[config.mk]
export PLATFORM = ihp-sg13g2
export DESIGN_NAME = snn_config_loader
export DESIGN_NICKNAME = d
export VERILOG_FILES = /design/src/rtl/snn_config_loader.sv
export SDC_FILE = /design/constraint.sdc
export NUM_CORES = 2
export LEC_CHECK = 0
export BUFFER_PORTS_ARGS = -buffer_cell sg13g2_buf_1
export CAP_MARGIN = 10
export CORE_ASPECT_RATIO = 1.75
export CORE_MARGIN = 30
export CORE_UTILIZATION = 49
export CTS_CLUSTER_SIZE = 4
export DETAILED_ROUTE_END_ITERATION = 6
export PLACE_DENSITY_LB_ADDON = 0.25
export SLEW_MARGIN = 20
export SYNTH_ARGS = -nofsm -noshare
export SYNTH_HDL_FRONTEND = slang
export SYNTH_SLANG_ARGS = --single-unit
[constraint.sdc]
create_clock -name clk_i -period 32.3 [get_ports clk_i]
set_input_delay 1.615 -clock clk_i [delete_from_list [all_inputs] [get_ports clk_i]]
set_output_delay 1.615 -clock clk_i [all_outputs]
set_load 0.05 [all_outputs]
[src/rtl/snn_config_loader.sv]
// Byte-serial loader that assembles the SNN threshold/decay/refractory/weight/delay buses.
// Optional trailing XOR checksum byte is enabled by defining SNN_CFG_CHECKSUM_EN.
module snn_config_loader #(
  parameter int unsigned WEIGHT_BYTES = 144,
  parameter int unsigned DELAY_BYTES  = 72,
  parameter int unsigned PARAM_BYTES  = 3,
  parameter int unsigned CNT_W        = 8
) (
  input  logic                      clk_i,
  input  logic                      reset_i,
  input  logic                      load_start_i,
  input  logic [7:0]                data_in_i,
  input  logic                      data_valid_i,
  output logic [7:0]                threshold_o,
  output logic [7:0]                decay_o,
  output logic [7:0]                refractory_period_o,
  output logic [8*WEIGHT_BYTES-1:0] weights_o,
  output logic [8*DELAY_BYTES-1:0]  delays_o,
  output logic                      config_valid_o,
  output logic                      busy_o,
  output logic [CNT_W-1:0]          byte_count_o,
  output logic                      load_error_o
);

  localparam int unsigned TotalBytes = PARAM_BYTES + WEIGHT_BYTES + DELAY_BYTES;
  localparam int unsigned DelayBase  = PARAM_BYTES + WEIGHT_BYTES;
`ifdef SNN_CFG_CHECKSUM_EN
  localparam int unsigned LastIdx = TotalBytes;
`else
  localparam int unsigned LastIdx = TotalBytes - 1;
`endif

  typedef enum logic [1:0] {StIdle, StLoad, StDone} state_e;

  state_e                    state_q, state_d;
  logic [CNT_W-1:0]          cnt_q, cnt_d;
  logic [7:0]                threshold_q, decay_q, refractory_q;
  logic [8*WEIGHT_BYTES-1:0] weights_q;
  logic [8*DELAY_BYTES-1:0]  delays_q;
  logic                      accept;
  logic                      last_byte;
  logic                      csum_ok;
  int unsigned               k;

  // A restart in the same cycle as a valid byte wins; the byte is dropped.
  assign accept    = (state_q == StLoad) && data_valid_i && !load_start_i;
  assign last_byte = accept && (cnt_q == CNT_W'(LastIdx));
  assign k         = 32'(cnt_q);

`ifdef SNN_CFG_CHECKSUM_EN
  logic [7:0] csum_q, csum_d;
  logic       err_q, err_d;

  assign csum_ok = (csum_q == data_in_i);

  always_comb begin
    csum_d = csum_q;
    err_d  = err_q;
    if (load_start_i) begin
      csum_d = 8'h00;
      err_d  = 1'b0;
    end else if (accept) begin
      if (k < TotalBytes) csum_d = csum_q ^ data_in_i;
      if (last_byte && !csum_ok) err_d = 1'b1;
    end
  end

  always_ff @(posedge clk_i or posedge reset_i) begin
    if (reset_i) begin
      csum_q <= 8'h00;
      err_q  <= 1'b0;
    end else begin
      csum_q <= csum_d;
      err_q  <= err_d;
    end
  end

  assign load_error_o = err_q;
`else
  assign csum_ok      = 1'b1;
  assign load_error_o = 1'b0;
`endif

  // State register
  always_ff @(posedge clk_i or posedge reset_i) begin
    if (reset_i) begin
      state_q <= StIdle;
      cnt_q   <= '0;
    end else begin
      state_q <= state_d;
      cnt_q   <= cnt_d;
    end
  end

  // Next-state logic
  always_comb begin
    state_d = state_q;
    case (state_q)
      StIdle, StDone: begin
        if (load_start_i) state_d = StLoad;
      end
      StLoad: begin
        if (load_start_i)   state_d = StLoad;
        else if (last_byte) state_d = csum_ok ? StDone : StIdle;
      end
      default: state_d = StIdle;
    endcase
  end

  always_comb begin
    cnt_d = cnt_q;
    if (load_start_i) cnt_d = '0;
    else if (accept)  cnt_d = cnt_q + 1'b1;
  end

  // Outputs
  always_comb begin
    busy_o         = (state_q == StLoad);
    config_valid_o = (state_q == StDone);
  end

  always_ff @(posedge clk_i or posedge reset_i) begin
    if (reset_i) begin
      threshold_q  <= 8'h00;
      decay_q      <= 8'h00;
      refractory_q <= 8'h00;
      weights_q    <= '0;
      delays_q     <= '0;
    end else if (accept) begin
      if (k == 0)               threshold_q  <= data_in_i;
      else if (k == 1)          decay_q      <= data_in_i;
      else if (k == 2)          refractory_q <= data_in_i;
      else if (k < DelayBase)   weights_q[8*(k-PARAM_BYTES) +: 8] <= data_in_i;
      else if (k < TotalBytes)  delays_q[8*(k-DelayBase) +: 8]    <= data_in_i;
    end
  end

  assign threshold_o         = threshold_q;
  assign decay_o             = decay_q;
  assign refractory_period_o = refractory_q;
  assign weights_o           = weights_q;
  assign delays_o            = delays_q;
  assign byte_count_o        = cnt_q;

endmodule

-- Word-level counts from Yosys, hierarchy flattened
Cells that the tools add are included.
W data, S select, Z words.
- add/sub/neg operators: 5
- $lt $le $gt $ge: 2
- shift operators: 4
- bitwise logic cells: 4
- equality and inequality tests: 7
- reduce and logical (&&, ||, !) cells: 14
- multiplexer cells: 8
- operators with widths (kind ; count):
    $bwmux W1152 ; 1
    $shift A8 B34 Y1152 const A ; 1
    $shiftx A8 B34 Y1152 ; 1
    $bwmux W576 ; 1
    $shift A8 B34 Y576 const A ; 1
    $shiftx A8 B34 Y576 ; 1
    $neg A32 Y34 ; 2
    $logic_not A32 Y1 ; 1
    $lt A8 B8 Y1 const B ; 2
    $mux W8 ; 2
    $sub A8 B2 Y9 const B ; 1
    $sub A8 B8 Y9 const B ; 1
    $add A8 B1 Y8 const B ; 1
    $eq A8 B1 Y1 const B ; 1
    $eq A8 B2 Y1 const B ; 1
    $eq A8 B8 Y1 const B ; 1
    $mux W2 ; 3
    $reduce_and A6 Y1 ; 1
    $reduce_and A5 Y1 ; 1
    $not A1 Y1 ; 4
    $pmux W2 S2 ; 1
    $reduce_and A2 Y1 ; 2
    $reduce_and A4 Y1 ; 1
    $logic_and A1 B1 Y1 ; 3
    9 further kinds ; 9
- register bits: 1762
- output and inout port bits: 1763
- input port bits: 12
- logic and storage cells: 51

-- Logic depth before layout (Yosys ltp)
- word-level depth: 7
- gate-level depth with buffers: 12
- depth with buffers taken out: 6

-- Least setup slack after synthesis
Ideal clock, no wire load.
- path kind: in2reg
- start: input port data_valid_i
- end: register weights_q[808] (netlist: weights_o[808])
- stages on the path: 10
- buffers on the path: 5
- required time: 32.177 ns
- arrival: 2.605 ns
- slack: 29.571 ns
- setup time: 0.123 ns
- cell sequence: buf_8 > nand2b_2 > buf_4 > nor3_1 > buf_2 > a22oi_1 > buf_4 > nor4_2 > buf_4 > mux2_1
- longest elaborated chain between the ends: 3
- RTL lines (item ; RTL line ; text):
    from (decl) ; 13 ; input logic data_valid_i,
    $logic_and A1 B1 Y1 (2 in a row) ; 46 ; assign accept = (state_q == StLoad) && data_valid_i && !load_start_i;
    $reduce_and A5 Y1 (no source line) ; n/a ;
    to (signal, indexed assignment) ; 133 ; else if (k < DelayBase) weights_q[8*(k-PARAM_BYTES) +: 8] <= data_in_i;
    to (decl) ; 38 ; logic [8*WEIGHT_BYTES-1:0] weights_q;
Every way passes these cells.
A chain may end at the register's enable or synchronous reset.

-- Worst setup path in the final report
- start: input port data_valid_i
- end: register weights_q[492] (netlist: weights_o[492])
Same word-level chain as after synthesis.

==> impl_results.md <==
- First-pass GRT wire length: 670000 um
- Final hold violations: 0
- Commonest cells in the synthesized netlist: dfrbpq_1, nand2_1, mux2_1
- Worst Tran Pin Value: 1520 ps
- Worst Hold Slack: around 280 ps
- Mean Syn Cell Area: 22.1 um2
- Final Routed Wirelength: 519000 um
- All-Layer GR Usage: about a fifth
- I/O pin count: 1775
- Metal3 wire len: about 250000 um
- Fmax: between 200 and 250 MHz
- Syn Nets: 6151
- Failing checks: max-fanout violations
- Setup bufs post-CTS: 0
- Post-route ant nets: 0
- Vias: around 60000
- H-tree Lvls: 6
- Worst Hold Class: reg2reg
- Clock Sinks: 1762
- Min Tclk post-route: 4580 ps
- Vias per Instance: a little over 7
- FILL cells: 13100
- Clock skew: 17.5 ps
- Unique masters post-synth: 38
- Core area: ~280000 um2
- Layout area overhead: 24.3%
- Cell type with the largest total area after synthesis: dfrbpq_1
- Worst EP arrival: 4910 ps
- Initial antenna violation count: 8
- R2R setup slack: between 20000 and 30000 ps
- Die Y: 756 um
- Slew Viols, Final: 0
- Post-route cell area: 169000 um2
- Final setup vio count: 0
- DRT Pass-1 Iters: 5
- Hold buffer count at cts: 0
- Post-synthesis cell area: between 100000 and 150000 um2
- Max-fanout violation count: 3
- Leading post-synthesis cells by cell area: dfrbpq_1, mux2_1, o21ai_1, nand2_1, buf_4
- Final layout net count: 8499
- Cells after synthesis: slightly above 6000
- Clk Latency, worst-skew pair: 480 ps
- Die width: 458 um
- CP startpoint kind: primary input
- Iteration-0 DRC Markers: 5208
- Tapcell Cnt: 0
- Crit share post-route: 14.2%
- Deepest clock path buffer count: 4
- Row count: 184
- CTS tree: built
- Drt drc: 0
- Share of the synthesized area in the top cell type: 63.6%
- RSZ-0062 raised after global routing: no
- Status: finished with violations
- Vias in the first global route: ~60000
- Metal2 Wirelength: 234000 um
- DR WL Metal4: about 33000 um
- WS Path Type: in2reg
- Placed Area: 145000 um2
- Seq/Total Area, Yosys: 63.6%
- Port-buffer cells: 1773
- CTS resizes: 0
- Hpwl dp: 424000 um
- WL per Instance: 61.0 um
- Die area: 346000 um2
- Pin count of the biggest net entering global routing: 17
- Required @ worst endpoint: around 33000 ps
- Worst slew margin: 39.3%
- Synth warn: 1
- Worst Setup End Kind: flip-flop
- Initial Util: 49.1%
- Max-cap check violation count: 0
- Number of buffers created by CTS: around 520
- Clk slew on worst S/H paths: 20 ps
- Post-Route Setup TNS: 0 ps
- CP max FO: 8
- Share of cells above drive strength 1: a little over 7%
- Peak VDD IR: between 1000 and 1500 uV
- Pwr dens: 37.9 nW/um2
- Final GP Congestion: ~0.66
- Main synth FF type: dfrbpq_1
- Count leader, synth: dfrbpq_1
- #FFs+latches synth: about 1800
- Gr ovfl total: 0
- Root buffer cell: buf_16
- LEAKAGE: a little over 8000 nW
==> metrics by stage <==
stage          utilization (%)  cells  worst slack [ps]  power, mW
3_3_place_gp              52.3   7963             27470       3.13
5_1_grt                   61.0   8493             27840       6.46
4_1_cts                   61.0   8493             28020       6.36
2_1_floorplan                -   6139              1020       3.35
3_5_place_dp              52.3   7963             27410       3.13
6_report                  61.0   8499             27720       6.38
==> logic make-up after synthesis <==
group / after synthesis / synth area share [%]
compound gates: 952 / 6.69
xor+xnor: 16 / 0.171
buf+inv: 799 / 7.41
flops: 1762 / 63.6
mux: 824 / 11.0
other cells: 1 / 0.00535
simple gates: 1785 / 11.1
==> cells in the final DEF, fill, tap and decap left out, types with 2 or more instances in the layout <==
master,count
xor2_1,4
xnor2_1,12
nor3_1,124
buf_1,2583
inv_1,35
o21ai_1,822
nand2b_1,24
and4_1,11
a21o_1,119
dfrbpq_1,1762
nor4_1,50
nor2_1,179
nand2_2,13
or2_1,18
or4_1,4
nand4_1,106
nor3_2,20
nand2b_2,2
and2_1,43
nand2_1,982
or3_1,2
nor4_2,22
antennanp,6
nand3b_1,6
a21oi_1,8
inv_2,6
buf_16,529
nand3_1,139
and3_1,9
a21oi_2,2
nor2b_1,7
nor2_2,23
mux2_1,824
==> area by class of cell <==
type / count / area, um2 / share of cell area, %
inverter: 40 / 227 / 0.135
clock inverter: 1 / 7.26 / 0.00430
timing repair buffer: 2583 / 18700 / 11.1
antenna: 6 / 32.7 / 0.0194
multi-input combinational: 3577 / 39300 / 23.3
tie: 1 / 7.26 / 0.00430
clock buffer: 529 / 24000 / 14.2
sequential: 1762 / 86300 / 51.2
==> final timing paths <==
check	start	to	depth (start not counted)
max reg2reg	byte_count_o[3]	weights_o[150]	10
min in group asynchronous	reset_i	weights_o[705]	2
min reg2reg	weights_o[159]	weights_o[159]	2
min	weights_o[159]	weights_o[159]	2
max in group asynchronous	reset_i	weights_o[348]	12
max	data_valid_i	weights_o[492]	9
==> flip-flops by register name, summed over array words and instances, names as in the netlist <==
name,cells
weights_o,1152
delays_o,576
byte_count_o,8
decay_o,8
refractory_period_o,8
threshold_o,8
state_q,2
==> critical path: stages <==
cell      delay, ps
buf_1           180
nand2b_2        120
buf_1           190
nor3_1          750
buf_1           340
buf_1           270
nand2_2         150
nor3_1          950
mux2_1          330
==> where the power goes <==
| group | total (mW) | internal, mW | switching (mW) |
|---|---|---|---|
| logic | 0.130 | 0.0223 | 0.107 |
| registers | 2.98 | 2.97 | 0.00528 |
| clock network | 3.27 | 2.37 | 0.896 |
==> per-layer routing <==
| metal | track usage (%) | share of wire (%) | vias up |
|---|---|---|---|
| Metal1 | - | - | 27000 |
| Metal2 | 41.3 | 45 | 31200 |
| Metal3 | 31.9 | 48 | 2901 |
| Metal4 | 1.78 | 6.4 | 215 |
| Metal5 | 0.255 | 0.71 | - |
(Power assumes the default switching activity.)
